## src/rtl/cache_msg_dispatch.sv

```systemverilog
// MESI output-pair dispatcher: FIFO-buffered, serialised into bus/L1 beats.
// Optional per-kind beat counters are enabled with `define MSG_STATS_EN.
package cache_msg_pkg;
    typedef enum logic [2:0] {
        NULL = 3'd0, READ, WRITE, INVALIDATE, RWIM
    } bus_struct;
    typedef enum logic [2:0] {
        NULLMsg = 3'd0, GETLINE, SENDLINE, INVALIDATELINE, EVICTLINE
    } l2tol1_struct;
endpackage

module cache_msg_dispatch
    import cache_msg_pkg::*;
#(
    parameter int ADDR_W = 32,
    parameter int DEPTH  = 8,
    parameter int CNT_W  = 16
) (
    input  logic                       clk,
    input  logic                       rst,
    input  logic                       in_valid,
    input  bus_struct                  in_bus_op,
    input  l2tol1_struct               in_l1_msg,
    input  logic [ADDR_W-1:0]          in_addr,
    output logic                       out_valid,
    input  logic                       out_ready,
    output logic                       out_kind,
    output bus_struct                  out_bus_op,
    output l2tol1_struct               out_l1_msg,
    output logic [ADDR_W-1:0]          out_addr,
    output logic [$clog2(DEPTH):0]     fifo_count,
    output logic                       overflow,
    output logic [CNT_W-1:0]           drop_cnt
`ifdef MSG_STATS_EN
    ,
    output logic [CNT_W-1:0]           stat_read,
    output logic [CNT_W-1:0]           stat_write,
    output logic [CNT_W-1:0]           stat_inval,
    output logic [CNT_W-1:0]           stat_rwim,
    output logic [CNT_W-1:0]           stat_sendline,
    output logic [CNT_W-1:0]           stat_evict
`endif
);
    localparam int AW = $clog2(DEPTH);
    localparam int CW = AW + 1;
    localparam logic [1:0] S_IDLE = 2'd0;
    localparam logic [1:0] S_BUS  = 2'd1;
    localparam logic [1:0] S_L1   = 2'd2;

    bus_struct         bus_mem  [DEPTH];
    l2tol1_struct      l1_mem   [DEPTH];
    logic [ADDR_W-1:0] addr_mem [DEPTH];

    logic [AW-1:0]     wr_ptr_q, wr_ptr_d, rd_ptr_q, rd_ptr_d;
    logic [CW-1:0]     count_q, count_d;
    logic [1:0]        state_q, state_d;
    logic              valid_q, valid_d, kind_q, kind_d;
    bus_struct         bus_q, bus_d;
    l2tol1_struct      l1_q, l1_d, hold_l1_q, hold_l1_d;
    logic [ADDR_W-1:0] addr_q, addr_d;
    logic              ovf_q, ovf_d;
    logic [CNT_W-1:0]  drop_q, drop_d;
    logic              push_req, full, push, drop, pop;

    // Full comes from the registered count, so a same-cycle pop never frees room
    always_comb begin
        push_req = in_valid && (in_bus_op != NULL || in_l1_msg != NULLMsg);
        full     = count_q == CW'(DEPTH);
        push     = push_req && !full;
        drop     = push_req && full;
        pop      = (state_q == S_IDLE) && (count_q != '0);
        wr_ptr_d = push ? wr_ptr_q + AW'(1) : wr_ptr_q;
        rd_ptr_d = pop ? rd_ptr_q + AW'(1) : rd_ptr_q;
        count_d  = count_q;
        if (push && !pop) count_d = count_q + CW'(1);
        if (!push && pop) count_d = count_q - CW'(1);
        ovf_d    = ovf_q | drop;
        drop_d   = (drop && drop_q != '1) ? drop_q + CNT_W'(1) : drop_q;
    end

    always_comb begin
        state_d   = state_q;
        valid_d   = valid_q;
        kind_d    = kind_q;
        bus_d     = bus_q;
        l1_d      = l1_q;
        addr_d    = addr_q;
        hold_l1_d = hold_l1_q;
        unique case (state_q)
            S_IDLE: begin
                if (pop) begin
                    valid_d   = 1'b1;
                    addr_d    = addr_mem[rd_ptr_q];
                    hold_l1_d = l1_mem[rd_ptr_q];
                    if (bus_mem[rd_ptr_q] != NULL) begin
                        state_d = S_BUS;
                        kind_d  = 1'b0;
                        bus_d   = bus_mem[rd_ptr_q];
                        l1_d    = NULLMsg;
                    end else begin
                        state_d = S_L1;
                        kind_d  = 1'b1;
                        bus_d   = NULL;
                        l1_d    = l1_mem[rd_ptr_q];
                    end
                end
            end
            S_BUS: begin
                if (out_ready) begin
                    if (hold_l1_q != NULLMsg) begin
                        state_d = S_L1;
                        kind_d  = 1'b1;
                        bus_d   = NULL;
                        l1_d    = hold_l1_q;
                    end else begin
                        state_d = S_IDLE;
                        valid_d = 1'b0;
                        kind_d  = 1'b0;
                        bus_d   = NULL;
                        l1_d    = NULLMsg;
                        addr_d  = '0;
                    end
                end
            end
            S_L1: begin
                if (out_ready) begin
                    state_d = S_IDLE;
                    valid_d = 1'b0;
                    kind_d  = 1'b0;
                    bus_d   = NULL;
                    l1_d    = NULLMsg;
                    addr_d  = '0;
                end
            end
            default: state_d = S_IDLE;
        endcase
    end

    always_ff @(posedge clk) begin
        if (push) begin
            bus_mem[wr_ptr_q]  <= in_bus_op;
            l1_mem[wr_ptr_q]   <= in_l1_msg;
            addr_mem[wr_ptr_q] <= in_addr;
        end
    end

    always_ff @(posedge clk) begin
        if (rst) begin
            wr_ptr_q  <= '0;
            rd_ptr_q  <= '0;
            count_q   <= '0;
            state_q   <= S_IDLE;
            valid_q   <= 1'b0;
            kind_q    <= 1'b0;
            bus_q     <= NULL;
            l1_q      <= NULLMsg;
            addr_q    <= '0;
            hold_l1_q <= NULLMsg;
            ovf_q     <= 1'b0;
            drop_q    <= '0;
        end else begin
            wr_ptr_q  <= wr_ptr_d;
            rd_ptr_q  <= rd_ptr_d;
            count_q   <= count_d;
            state_q   <= state_d;
            valid_q   <= valid_d;
            kind_q    <= kind_d;
            bus_q     <= bus_d;
            l1_q      <= l1_d;
            addr_q    <= addr_d;
            hold_l1_q <= hold_l1_d;
            ovf_q     <= ovf_d;
            drop_q    <= drop_d;
        end
    end

    assign out_valid  = valid_q;
    assign out_kind   = kind_q;
    assign out_bus_op = bus_q;
    assign out_l1_msg = l1_q;
    assign out_addr   = addr_q;
    assign fifo_count = count_q;
    assign overflow   = ovf_q;
    assign drop_cnt   = drop_q;

`ifdef MSG_STATS_EN
    logic [CNT_W-1:0] st_q [6];
    logic [5:0]       hit;
    logic             hs;

    always_comb begin
        hs     = valid_q && out_ready;
        hit[0] = hs && bus_q == READ;
        hit[1] = hs && bus_q == WRITE;
        hit[2] = hs && bus_q == INVALIDATE;
        hit[3] = hs && bus_q == RWIM;
        hit[4] = hs && l1_q == SENDLINE;
        hit[5] = hs && l1_q == EVICTLINE;
    end

    always_ff @(posedge clk) begin
        for (int i = 0; i < 6; i++) begin
            if (rst) st_q[i] <= '0;
            else if (hit[i] && st_q[i] != '1) st_q[i] <= st_q[i] + CNT_W'(1);
        end
    end

    assign stat_read     = st_q[0];
    assign stat_write    = st_q[1];
    assign stat_inval    = st_q[2];
    assign stat_rwim     = st_q[3];
    assign stat_sendline = st_q[4];
    assign stat_evict    = st_q[5];
`endif
endmodule

```

## config.mk

```make
export PLATFORM = ihp-sg13g2
export DESIGN_NAME = cache_msg_dispatch
export DESIGN_NICKNAME = d
export VERILOG_FILES = /design/src/rtl/cache_msg_dispatch.sv
export SDC_FILE = /design/constraint.sdc
export NUM_CORES = 1
export LEC_CHECK = 0
export BUFFER_PORTS_ARGS = -buffer_cell sg13g2_buf_2
export CORE_MARGIN = 25
export CORE_UTILIZATION = 25
export CTS_CLUSTER_DIAMETER = 100
export DETAILED_ROUTE_END_ITERATION = 8
export PLACE_DENSITY = 0.41
export SYNTH_ARGS = -nofsm -noshare
export SYNTH_HDL_FRONTEND = slang
export SYNTH_SLANG_ARGS = --single-unit
```

## constraint.sdc

```tcl
create_clock -name clk -period 3.4 [get_ports clk]
set_input_delay 0.68 -clock clk [delete_from_list [all_inputs] [get_ports clk]]
set_output_delay 0.68 -clock clk [all_outputs]
set_load 0.01 [all_outputs]
```

## ihp-sg13g2_excerpts/config.mk

```make
# From ihp-sg13g2/config.mk (excerpt)
# A value set with ?= is a default, which the design's own settings replace.
export DONT_USE_CELLS += \
sg13g2_lgcp_1 \
sg13g2_sighold \
sg13g2_slgcp_1 \
sg13g2_dfrbp_2
export MIN_ROUTING_LAYER    ?= Metal2
export MAX_ROUTING_LAYER    ?= Metal5
```

## ihp-sg13g2_excerpts/tech.lef

```lef
# From ihp-sg13g2/lef/sg13g2_tech.lef (excerpt)
LAYER Metal2
  TYPE ROUTING ;
  DIRECTION VERTICAL ;
  PITCH 0.48 ;
  WIDTH 0.20 ;
END Metal2
LAYER Metal3
  TYPE ROUTING ;
  DIRECTION HORIZONTAL ;
  PITCH 0.42 ;
  WIDTH 0.20 ;
END Metal3
LAYER Metal4
  TYPE ROUTING ;
  DIRECTION VERTICAL ;
  PITCH 0.48 ;
  WIDTH 0.20 ;
END Metal4
LAYER Metal5
  TYPE ROUTING ;
  DIRECTION HORIZONTAL ;
  PITCH 0.42 ;
  WIDTH 0.20 ;
END Metal5
# From ihp-sg13g2/lef/sg13g2_stdcell.lef (excerpt)
SITE CoreSite
  CLASS CORE ;
  SIZE 0.48 BY 3.78 ;
END CoreSite
```

## ihp-sg13g2_excerpts/setRC.tcl

```tcl
# From ihp-sg13g2/setRC.tcl (excerpt)
# Resistance in kohm and capacitance in pF, per um of wire. Final timing uses extracted values instead.
set_layer_rc -layer Metal2 -resistance 2.53519E-03 -capacitance 1.69121E-04
set_layer_rc -layer Metal3 -resistance 1.54329E-03 -capacitance 1.82832E-04
set_layer_rc -layer Metal4 -resistance 6.31424E-04 -capacitance 1.66454E-04
set_layer_rc -layer Metal5 -resistance 6.84051E-04 -capacitance 8.57431E-05
set_wire_rc -signal -resistance 2.07259E-03 -capacitance 1.73072E-04
set_wire_rc -clock -resistance 2.48603E-03 -capacitance 1.44812E-04
```

## ihp-sg13g2_excerpts/cells.lib

```liberty
/* Parts of the Liberty data used for synthesis and timing (excerpt, values as in the source).
   Cells: for some kinds of gate, the type with the most total area after synthesis (run 1). Some
   cells of the worst setup path after synthesis (run 1) are included. Delay tables are given for
   some arcs of that path, cut to the rows and columns near its slews and loads. Where several
   tables fit an arc's edges, the slowest sets its delay; tables that set no delay on this path are
   left out. The other tables are samples, cut to their first index points. Other cells, attributes
   and tables are omitted. */
/* ihp-sg13g2/lib/sg13g2_stdcell_typ_1p20V_25C.lib */
library (sg13g2_stdcell_typ_1p20V_25C) {
  delay_model : table_lookup;
  capacitive_load_unit (1,pf);
  leakage_power_unit : "1pW";
  time_unit : "1ns";
  voltage_unit : "1V";
  nom_temperature : 25;
  nom_voltage : 1.2;
  operating_conditions (sg13g2_stdcell_typ_1p20V_25C) {
    process : 1;
    temperature : 25;
    voltage : 1.2;
  }
  power_lut_template (POWER_7x7ds1) {
    variable_1 : input_transition_time;
    variable_2 : total_output_net_capacitance;
  }
  lu_table_template (TIMING_DELAY_7x7ds1) {
    variable_1 : input_net_transition;
    variable_2 : total_output_net_capacitance;
  }
  power_lut_template (passive_POWER_7x1ds1) {
    variable_1 : input_transition_time;
  }
  cell (sg13g2_and2_1) {
    area : 9.072;
    pin (X) {
      direction : "output";
      function : "(A*B)";
      timing () {
        related_pin : "B";
        timing_sense : positive_unate;
        timing_type : combinational;
        cell_rise (TIMING_DELAY_7x7ds1) {
          index_1 ("0.0966, 0.174");
          index_2 ("0.001, 0.0234");
          values ( \
            "0.101782, 0.171414", \
            "0.12286, 0.19369" \
          );
        }
      }
    }
    pin (A) {
      direction : "input";
      capacitance : 0.00254256;
      rise_capacitance : 0.00254437;
      fall_capacitance : 0.00254074;
    }
    pin (B) {
      direction : "input";
      capacitance : 0.00253612;
      rise_capacitance : 0.0025895;
      fall_capacitance : 0.00248274;
    }
  }
  cell (sg13g2_buf_8) {
    area : 23.5872;
    cell_leakage_power : 692.69;
    pin (X) {
      direction : "output";
      function : "A";
      timing () {
        related_pin : "A";
        timing_sense : positive_unate;
        timing_type : combinational;
        cell_rise (TIMING_DELAY_7x7ds1) {
          index_1 ("0.0186, 0.0966, 0.174");
          index_2 ("0.001, 0.1872");
          values ( \
            "0.0558704, 0.128711", \
            "0.0936785, 0.167695", \
            "0.118276, 0.194256" \
          );
        }
      }
    }
    pin (A) {
      direction : "input";
      capacitance : 0.00856578;
      rise_capacitance : 0.00870885;
      fall_capacitance : 0.00842272;
    }
  }
  cell (sg13g2_dfrbpq_1) {
    area : 48.9888;
    cell_leakage_power : 510.516;
    pin (Q) {
      direction : "output";
      function : "IQ";
    }
    pin (CLK) {
      direction : "input";
      capacitance : 0.00276968;
      rise_capacitance : 0.00296935;
      fall_capacitance : 0.00253673;
      internal_power () {
        rise_power (passive_POWER_7x1ds1) {
          index_1 ("0.0186, 0.0966");
          values ( \
            "0.0110468, 0.0106605" \
          );
        }
      }
    }
    pin (D) {
      direction : "input";
      capacitance : 0.00141962;
      rise_capacitance : 0.00140953;
      fall_capacitance : 0.00142972;
    }
    pin (RESET_B) {
      direction : "input";
      capacitance : 0.00508666;
      rise_capacitance : 0.00509659;
      fall_capacitance : 0.00507838;
    }
    ff (IQ,IQN) {
      clear : "RESET_B'";
      clocked_on : "CLK";
      next_state : "D";
    }
  }
  cell (sg13g2_mux2_1) {
    area : 18.144;
    cell_leakage_power : 246.339;
    pin (X) {
      direction : "output";
      function : "(!S*A0)+(S*A1)";
      timing () {
        related_pin : "S";
        timing_sense : negative_unate;
        timing_type : combinational;
        when : "(A0 * !A1)";
        cell_fall (TIMING_DELAY_7x7ds1) {
          index_1 ("0.0186, 0.0966, 0.174");
          index_2 ("0.001, 0.0234, 0.039");
          values ( \
            "0.138607, 0.204684, 0.240811", \
            "0.171992, 0.237997, 0.274246", \
            "0.193266, 0.259153, 0.295551" \
          );
        }
      }
      internal_power () {
        related_pin : "S";
        rise_power (POWER_7x7ds1) {
          index_1 ("0.0186, 0.0966, 0.174");
          index_2 ("0.001, 0.0234");
          values ( \
            "0.00907677, 0.00945737", \
            "0.00898543, 0.00934673", \
            "0.00895423, 0.00924473" \
          );
        }
      }
    }
    pin (A0) {
      direction : "input";
      capacitance : 0.00278055;
      rise_capacitance : 0.00282301;
      fall_capacitance : 0.00273808;
    }
    pin (A1) {
      direction : "input";
      capacitance : 0.00288461;
      rise_capacitance : 0.0029269;
      fall_capacitance : 0.00284232;
    }
    pin (S) {
      direction : "input";
      capacitance : 0.00505031;
      rise_capacitance : 0.00509659;
      fall_capacitance : 0.00500403;
    }
  }
  cell (sg13g2_nor2_1) {
    area : 7.2576;
    cell_leakage_power : 82.9235;
    pin (Y) {
      direction : "output";
      function : "!(A+B)";
    }
    pin (A) {
      direction : "input";
      capacitance : 0.00304068;
      rise_capacitance : 0.00301218;
      fall_capacitance : 0.00306918;
    }
    pin (B) {
      direction : "input";
      capacitance : 0.00291906;
      rise_capacitance : 0.00299277;
      fall_capacitance : 0.00284534;
    }
  }
  cell (sg13g2_or4_1) {
    area : 14.5152;
    pin (X) {
      direction : "output";
      function : "(A+B+C+D)";
      timing () {
        related_pin : "C";
        timing_sense : positive_unate;
        timing_type : combinational;
        cell_rise (TIMING_DELAY_7x7ds1) {
          index_1 ("0.0186, 0.0966, 0.174");
          index_2 ("0.001, 0.0234, 0.039");
          values ( \
            "0.0632132, 0.130249, 0.173918", \
            "0.102769, 0.170499, 0.214187", \
            "0.128953, 0.197958, 0.241579" \
          );
        }
      }
    }
    pin (A) {
      direction : "input";
      capacitance : 0.00258785;
      rise_capacitance : 0.00260102;
      fall_capacitance : 0.00257468;
    }
    pin (B) {
      direction : "input";
      capacitance : 0.00249715;
      rise_capacitance : 0.00253225;
      fall_capacitance : 0.00246206;
    }
    pin (C) {
      direction : "input";
      capacitance : 0.00246439;
      rise_capacitance : 0.00251537;
      fall_capacitance : 0.00241342;
    }
    pin (D) {
      direction : "input";
      capacitance : 0.00238229;
      rise_capacitance : 0.00248657;
      fall_capacitance : 0.00227801;
    }
  }
}
```

======== The excerpt's cells in the synthesized netlist (run 1) ========
cells by type
  library cell      count  total area (um2)
  dfrbpq_1          379    18566.8
  mux2_1            341    6187.1
  buf_8             29     684.0
  nor2_1            54     391.9
  and2_1            11     99.8
  or4_1             3      43.5
  other types (29)  394    6291.1
  all cells         1211   32264.2

======== Slew, load and delay along the worst setup path after synthesis (run 1) ========
OpenSTA, ideal clock, no wires.
launch
  path type ............................... input port to flip-flop
  arrival at the input port ............... 0.6800 ns
arc by arc
  library cell  timing arc  edge in and out  input transition (ns)  fanout  load (pF)  arc delay (ns)  arrival at the output (ns)
  buf_8         A to X      fall to fall     0.0000                 9       0.0277     0.0636          0.7436
  nor4_2        A to Y      fall to rise     0.0253                 4       0.0118     0.1782          0.9217
  and2_1        B to X      rise to rise     0.1599                 1       0.0087     0.1433          1.0650
  buf_8         A to X      rise to rise     0.0512                 6       0.0230     0.0804          1.1454
  a21o_1        B1 to X     rise to rise     0.0264                 2       0.0050     0.0683          1.2137
  or4_1         C to X      rise to rise     0.0383                 1       0.0027     0.0782          1.2918
  buf_2         A to X      rise to rise     0.0269                 2       0.0260     0.0985          1.3903
  buf_16        A to X      rise to rise     0.0639                 10      0.0754     0.0927          1.4830
  buf_16        A to X      rise to rise     0.0344                 10      0.0510     0.0735          1.5565
  mux2_1        S to X      rise to fall     0.0273                 1       0.0014     0.1436          1.7001
at the end point
  data arrival time ....................... 1.7001 ns
  data required time ...................... 3.2780 ns
  setup slack ............................. 1.5778 ns

==> results of run 1 <==
==> worst max-delay path, stage by stage <==
cell and delay, ns:
buf_2 0.07, nor4_2 0.36, and2_1 0.27, a21o_1 0.12, or4_1 0.32, buf_2 0.26, buf_1 0.27, mux2_1 0.22
==> placed cells by master (no fill, tap or decap), drive strengths merged, types with 17 or more instances in the layout <==
| master | Yosys | layout |
|---|---|---|
| a21oi | 27 | 27 |
| a22oi | 34 | 34 |
| buf | 141 | 281 |
| dfrbpq | 379 | 379 |
| inv | 14 | 17 |
| mux2 | 341 | 341 |
| mux4 | 76 | 76 |
| nand2 | 18 | 18 |
| nand3 | 19 | 19 |
| nor2 | 54 | 54 |
| nor3 | 17 | 17 |
| tiehi | 1 | 379 |
==> power groups by stage <==
stage / Combinational (W) / Clock, W / Sequential, W
floorplan: 0.00170 / 0 / 0.00765
global placement: 0.00232 / 0 / 0.00777
detailed placement: 0.00233 / 0 / 0.00777
CTS: 0.00234 / 0.00436 / 0.00772
global route: 0.00254 / 0.00452 / 0.00780
finish: 0.00225 / 0.00427 / 0.00771
==> per-stage QoR <==
step	hold slack [ns]	total power [W]	utilization	cells
floorplan	0.299	0.00935	-	1589
detailed placement	0.296	0.0101	0.273	1662
CTS	0.305	0.0144	0.297	1732
global route	0.323	0.0149	0.297	1732
global placement	0.295	0.0101	0.273	1662
finish	0.303	0.0142	0.297	1732
==> area by class of cell <==
cell class / count / area, um^2
Fill cell: 8212 / 89500
Clock buffer: 67 / 3020
Timing Repair Buffer: 214 / 1800
Sequential cell: 379 / 18600
Inverter: 14 / 76.2
Clock inverter: 3 / 18.1
Multi-Input combinational cell: 676 / 11600
Tie cell: 379 / 2750
==> per-layer routing <==
layer,up-vias,part of all wire,track usage
Metal1,5434,-,-
Metal5,-,0,0
Metal2,4591,0.53,0.116
Metal4,0,0.0017,0
Metal3,24,0.47,0.0855
==> sequential cells by signal, indices dropped and copies added, names as in the netlist, named ones only <==
name	count
addr_mem	256
overflow	1
out_kind	1
fifo_count	4
l1_mem	24
wr_ptr_q	3
out_valid	1
out_bus_op	3
drop_cnt	16
rd_ptr_q	3
state_q	2
out_addr	32
hold_l1_q	3
bus_mem	24
out_l1_msg	3
==> cells by family (layout without fill, tap and decap cells) <==
family | after synthesis | in the layout | synth area share
flip-flops | 379 | 379 | 0.575
multiplexers | 417 | 417 | 0.282
AO/OA/AOI/OAI | 84 | 84 | 0.0272
other | 1 | 379 | 0.000225
buffers and inverters | 155 | 298 | 0.0641
AND/OR/NAND/NOR | 164 | 164 | 0.0466
XOR/XNOR | 11 | 11 | 0.00495
==> worst paths after layout <==
path                                    start         endpoint  cells past startpoint
worst min-delay path            out_bus_op[0]    out_bus_op[0]                      2
worst max-delay path             in_l1_msg[0]  addr_mem[4][21]                      8
worst max register to register  fifo_count[0]   addr_mem[2][0]                      6
worst min register to register  out_bus_op[0]    out_bus_op[0]                      2
==> impl_metrics.csv, run 1 <==
group,metric,value,unit
status,outcome,"finished, final reports clean",
logic_synthesis,ys_types,35,
cts,insertion_delay,0.30,ns
floorplan,dieArea,167000,um^2
logic_synthesis,synth_cells,1211,
global_routing,grt_start_max_net_pins,9,
pwr,p_switching,0.00286,W
pwr,internal-power,0.0114,W
pwr,ir_worst_vdd,3.10,mV
floorplan,taps,0,
cts,cts_setup_buffers,0,
job,drv_cap,0,
floorplan,rows,94,
logic_synthesis,synth_area,32300,um^2
finish,fin_area,37900,um^2
timing,max_slew_margin,0.651,
logic_synthesis,synth_ff_type,"dfrbpq_1",
floorplan,fp.dieW,409,um
logic_synthesis,ys.warnings.count,1,
placed_design,dpl_cell_area,34800,um^2
timing,fin_tns_setup,0,ns
cts,cts_max_path_buffers,3,
finish,nNetsFinal,1764,
setup_path,worstPathMaxFanout,8,
detailed_routing,wl,63600,um
global_routing,grt_pass1_wl,92800,um
timing,drv_fanout,0,
logic_synthesis,synth.area.top_cells,"dfrbpq_1, mux2_1, mux4_1",
pwr,leakagePower,5830,nW
pwr,pwr-share-clk,0.300,
cts,cts_root_buffer,"buf_16",
logic_synthesis,yosys.area.top_type_share,0.575,
timing,fin_skew,0.0131,ns
logic_synthesis,yosysSeqAreaShare,0.575,
floorplan,die_y,409,um
setup_path,cp.required,3.57,ns
global_routing,track_usage,0.0497,
global_routing,antenna_found_initial,0,
detailed_routing,ant_nets,0,
logic_synthesis,yosysMostFrequentCell,"dfrbpq_1",
detailed_routing,metal3_length,30100,um
cts,cts_resized,0,
setup_path,path_class,"in -> reg",
logic_synthesis,synthTopCellsByCount,"dfrbpq_1, mux2_1, mux4_1",
timing,setup_viol,0,
pwr,pwr-share-seq,0.541,
cts,cts_max_level,3,
detailed_routing,avgRoutedWirePerCell,36.7,um
placed_design,numPortBuffers,102,
placed_design,hpwlAfterDp,47600,um
timing,tightest_slew,0.875,ns
pwr,p_per_area,376,nW/um^2
detailed_routing,viasPerCell,5.80,
timing,rsz0062_at_grt,"no",
timing,post-route-period-util,0.706,
setup_path,crit_arrival,2.57,ns
cts,cts-hold-fix-buffers,0,
setup_path,start_kind,"primary input",
timing,period_needed,2.40,ns
logic_synthesis,netlist.top_cell.by_area,"dfrbpq_1",
global_routing,overflow,0,
detailed_routing,drt_iter0_drc,304,
floorplan,start_util,0.253,
logic_synthesis,synth_area_per_cell,26.6,um^2
detailed_routing,vias,10000,
cts,cts_tree,"done",
floorplan,core,127000,um^2
timing,hold_viol_final,0,
detailed_routing,wl_metal4,106,um
timing,slew_viol_final,0,
setup_path,end_kind,"register",
placed_design,place_congestion,0.499,
timing,setup_ws,0.999,ns
setup_path,rrSetupSlack,1.24,ns
pwr,p_comb_frac,0.158,
cts,numCtsBuffers,58,
detailed_routing,route.detailed.drc,0,
timing,max_freq,416,MHz
pwr,swShare,0.201,
placed_design,pre_cts_ws,0.544,ns
finish,n_antenna_cell,0,
cts,clock_sinks,379,
min_path,worstHoldPathType,"reg -> reg",
logic_synthesis,synth-seq-cells,379,
detailed_routing,dr.pass1.iters,4,
finish,final_layout_size_suffix_gt1_frac,0.112,
floorplan,boundaryPins,103,
finish,area_delta_synth_final,17.3,%
cts,clk_pin_slew,0.03,ns
global_routing,grt_pass1_vias,11400,
detailed_routing,metal2_length,33400,um
Power figures use the tool's default switching activity.
==> run 2: changes to the inputs <==
PLACE_DENSITY = 0.42   (was 0.41)
clock period = 2.2 ns   (was 3.4 ns; I/O delays follow)
==> impl_metrics.csv, run 2 (synthesized netlist as in run 1, its figures left out) <==
group,metric,value,unit
detailed_routing,vias,10100,
global_routing,grt_start_max_net_pins,9,
cts,cts_resized,0,
finish,layout_common_cells,"dfrbpq_1, tiehi, mux2_1",
finish,n_antenna_cell,0,
pwr,leakagePower,5830,nW
floorplan,dieArea,167000,um^2
timing,fin_tns_setup,0,ns
timing,tightest_slew,0.423,ns
min_path,worstHoldPathType,"reg -> reg",
setup_path,worstPathMaxFanout,8,
timing,setup_viol,0,
global_routing,overflow,0,
global_routing,grt_pass1_wl,92800,um
global_routing,antenna_found_initial,0,
floorplan,boundaryPins,103,
setup_path,cp.required,2.36,ns
setup_path,path_class,"reg -> reg",
finish,utilization,0.297,
detailed_routing,dr.pass1.iters,4,
timing,rsz0062_at_grt,"no",
setup_path,crit_arrival,1.88,ns
finish,largest_reg_flops,256,
cts,insertion_delay,0.29,ns
timing,setup_ws,0.472,ns
floorplan,fp.dieW,409,um
setup_path,start_kind,"register",
finish,nNetsFinal,1787,
timing,max_slew_margin,0.831,
timing,hold_viol_final,0,
floorplan,core,127000,um^2
placed_design,numPortBuffers,102,
cts,cts-hold-fix-buffers,0,
cts,clock_sinks,379,
floorplan,die_y,409,um
detailed_routing,viasPerCell,5.81,
setup_path,slowest_delay,0.37,ns
global_routing,track_usage,0.0495,
detailed_routing,route.detailed.drc,0,
placed_design,place_congestion,0.501,
finish,final_layout_size_suffix_gt1_frac,0.127,
timing,period_needed,1.73,ns
detailed_routing,ant_nets,0,
timing,max_freq,579,MHz
setup_path,path_cells,"nor4_1, or2_1, a21o_1, buf_8, buf_2, a22oi_1, nor2_1",
detailed_routing,wl,63300,um
cts,clk_pin_slew,0.03,ns
timing,fin_skew,0.00640,ns
cts,cts_root_buffer,"buf_16",
floorplan,rows,94,
setup_path,end_kind,"register",
timing,drv_fanout,0,
finish,largest_register,"addr_mem",
detailed_routing,drt_iter0_drc,389,
pwr,ir_worst_vdd,10.6,mV
cts,cts_tree,"done",
timing,slew_viol_final,0,
status,outcome,"finished, final reports clean",
floorplan,taps,0,
global_routing,grt_pass1_vias,11500,
pwr,p_per_area,565,nW/um^2
placed_design,hpwlAfterDp,47300,um
placed_design,pre_cts_ws,0.148,ns
floorplan,start_util,0.253,
cts,cts_setup_buffers,0,
cts,numCtsBuffers,57,
cts,cts_max_level,3,
job,drv_cap,0,
timing,post-route-period-util,0.785,
detailed_routing,avgRoutedWirePerCell,36.3,um
setup_path,critPathSlowestCell,"a21o_1",
cts,cts_max_path_buffers,3,
finish,area_delta_synth_final,17.3,%
[run 2: cell types whose count changed in the layout (fill, tap and decap cells not counted)]
cell,delta
inv_1,-2
buf_16,-8
inv_2,-1
buf_4,+9
buf_2,+20
buf_1,-13
buf_8,+7
[run 2: worst paths after layout]
kind	start	end	slack, ns	depth (start not counted)
max	fifo_count[1]	out_addr[25]	0.47	7
min	overflow	overflow	0.30	2
max reg2reg	fifo_count[1]	out_addr[25]	0.47	7
min reg2reg	overflow	overflow	0.30	2
[run 2: final cells by class]
class,count,area (um^2)
multi-input combinational,676,11600
clock buffer,58,2630
fill,8179,89500
sequential,379,18600
inverter,14,76.2
tie,379,2750
timing repair buffer,238,2210
[run 2: through the flow]
step	hold slack (ns)	cell area, um^2	power, W	std cells
5_1_grt	0.313	37900	0.0223	1744
4_1_cts	0.302	37900	0.0217	1744
2_1_floorplan	0.299	35000	0.0144	1589
6_report	0.301	37900	0.0214	1744
3_5_place_dp	0.296	35200	0.0157	1686
3_3_place_gp	0.295	35200	0.0156	1686
[run 2: worst max-delay path: cells and delay by family (launching register included)]
family | cells | cell delay (ns)
flops | 1 | 0.26
simple gates | 3 | 0.55
buf+inv | 2 | 0.33
compound gates | 2 | 0.46
[run 2: per-layer routing]
layer / routed length (um) / vias up / share of wire / GRT usage
Metal5: 0 / - / 0 / 0
Metal4: 284 / 0 / 0.0045 / 0
Metal3: 30500 / 19 / 0.48 / 0.0865
Metal2: 32400 / 4629 / 0.51 / 0.114
Metal1: - / 5476 / - / -
[run 2: power breakdown]
group	internal (W)	total, W	switching [W]
Combinational	0.00188	0.00355	0.00167
Clock	0.00383	0.00594	0.00210
Sequential	0.0114	0.0119	0.000560
Total	0.0171	0.0214	0.00433
==> run 3: changes to the inputs <==
PLACE_DENSITY = 0.41   (was 0.42)
clock period = 1.7 ns   (was 2.2 ns; I/O delays follow)
==> impl_metrics.csv, run 3 (synthesized netlist as in run 1, its figures left out) <==
group,metric,value,unit
pwr,ir_worst_vdd,8.79,mV
cts,cts_tree,"done",
setup_path,worstPathMaxFanout,8,
status,outcome,"finished, final reports clean",
setup_path,path_class,"reg -> reg",
timing,drv_fanout,0,
finish,nNetsFinal,1802,
finish,layout_common_cells,"tiehi, dfrbpq_1, mux2_1",
global_routing,overflow,0,
placed_design,numPortBuffers,102,
pwr,leakagePower,5800,nW
finish,final_common_cell,"tiehi",
setup_path,slowest_delay,0.26,ns
detailed_routing,viasPerCell,5.70,
finish,area_delta_synth_final,19.3,%
min_path,worstHoldPathType,"in -> reg",
finish,n_antenna_cell,0,
detailed_routing,metal3_length,30200,um
finish,final_layout_size_suffix_gt1_frac,0.140,
timing,max_freq,648,MHz
detailed_routing,ant_nets,0,
pwr,p_per_area,721,nW/um^2
placed_design,pre_cts_ws,-0.109,ns
detailed_routing,wl,62900,um
cts,cts_root_buffer,"buf_16",
floorplan,rows,94,
global_routing,grt_start_max_net_pins,9,
setup_path,cp.required,1.86,ns
floorplan,core,127000,um^2
setup_path,path_cells,"nor3_2, a221oi_1, buf_1, nand4_1, buf_4, buf_2, mux2_1",
job,drv_cap,0,
finish,largest_register,"addr_mem",
timing,setup_viol,0,
floorplan,dieArea,167000,um^2
setup_path,critPathSlowestCell,"a221oi_1",
cts,cts_max_level,3,
floorplan,fp.dieW,409,um
setup_path,end_kind,"register",
cts,cts-hold-fix-buffers,0,
placed_design,hpwlAfterDp,47000,um
setup_path,start_kind,"register",
cts,numCtsBuffers,57,
timing,rsz0062_at_grt,"no",
timing,post-route-period-util,0.908,
floorplan,start_util,0.253,
detailed_routing,metal2_length,32600,um
placed_design,place_congestion,0.498,
global_routing,antenna_found_initial,0,
floorplan,taps,0,
detailed_routing,vias,10000,
setup_path,crit_arrival,1.71,ns
timing,tightest_slew,0.359,ns
global_routing,grt_pass1_vias,11400,
timing,max_slew_margin,0.857,
finish,fillers,8174,
timing,setup_ws,0.156,ns
timing,hold_viol_final,0,
cts,insertion_delay,0.28,ns
timing,period_needed,1.54,ns
timing,slew_viol_final,0,
floorplan,die_y,409,um
global_routing,track_usage,0.0495,
detailed_routing,wl_metal4,142,um
detailed_routing,dr.pass1.iters,5,
timing,whs,0.306,ns
cts,clock_sinks,379,
cts,cts_max_path_buffers,3,
detailed_routing,route.detailed.drc,0,
cts,clk_pin_slew,0.03,ns
finish,largest_reg_flops,256,
floorplan,boundaryPins,103,
detailed_routing,avgRoutedWirePerCell,35.7,um
global_routing,grt_pass1_wl,92500,um
timing,fin_skew,0.00397,ns
detailed_routing,drt_iter0_drc,298,
run 3: cell types whose count changed in the layout (fill, tap and decap cells not counted), sizes merged:
| cell | change |
|---|---|
| inv | +2 |
| buf | +15 |
run 3: worst paths after layout:
| check | slack (ns) | from | to | cells after the start |
|---|---|---|---|---|
| max | 0.16 | fifo_count[2] | addr_mem[6][15] | 7 |
| max reg2reg | 0.16 | fifo_count[2] | addr_mem[6][15] | 7 |
| min reg2reg | 0.31 | out_bus_op[1] | out_bus_op[1] | 2 |
| min | 0.31 | rst | out_l1_msg[0] | 3 |
run 3: area by class of cell:
class / count / area, um^2 / area share
flip-flops and latches: 379 / 18600 / 0.483
multi-input cells: 676 / 11600 / 0.302
repair buffers: 253 / 2840 / 0.0737
tie cells: 379 / 2750 / 0.0715
clock buffers: 58 / 2610 / 0.0678
inverters: 14 / 76.2 / 0.00198
clock inverters: 2 / 10.9 / 0.000283
run 3: timing repair:
item                                    4_1_cts  5_1_grt
endpoints found under the setup margin        0       44
resized for setup                             0        3
setup buffers                                 0        1
run 3: through the flow:
step,instances,total power [W],instance area (um^2),TNS (ns),utilization
2_1_floorplan,1589,0.0187,35000,0,-
3_3_place_gp,1700,0.0204,35800,-2.72,0.281
3_5_place_dp,1700,0.0204,35800,-7.24,0.281
4_1_cts,1760,0.0281,38500,0,0.302
5_1_grt,1761,0.0290,38500,0,0.302
6_report,1761,0.0277,38500,0,0.302
run 3: critical path: cells and delay by family (launching register included):
kind / cells / cell delay [ns]
AO/OA/AOI/OAI: 1 / 0.26
buffers and inverters: 3 / 0.47
flip-flops: 1 / 0.25
multiplexers: 1 / 0.17
AND/OR/NAND/NOR: 2 / 0.27
run 3: where the power goes:
group	total, W	switching, W	internal (W)
combinational	0.00472	0.00220	0.00251
sequential	0.0154	0.000701	0.0147
clock	0.00763	0.00270	0.00492
total	0.0277	0.00560	0.0221
run 3: routing by layer:
layer | part of all wire | vias to the layer above | global-route usage
Metal3 | 0.48 | 40 | 0.0868
Metal1 | - | 5510 | -
Metal4 | 0.0023 | 0 | 0
Metal5 | 0 | - | 0
Metal2 | 0.52 | 4489 | 0.113
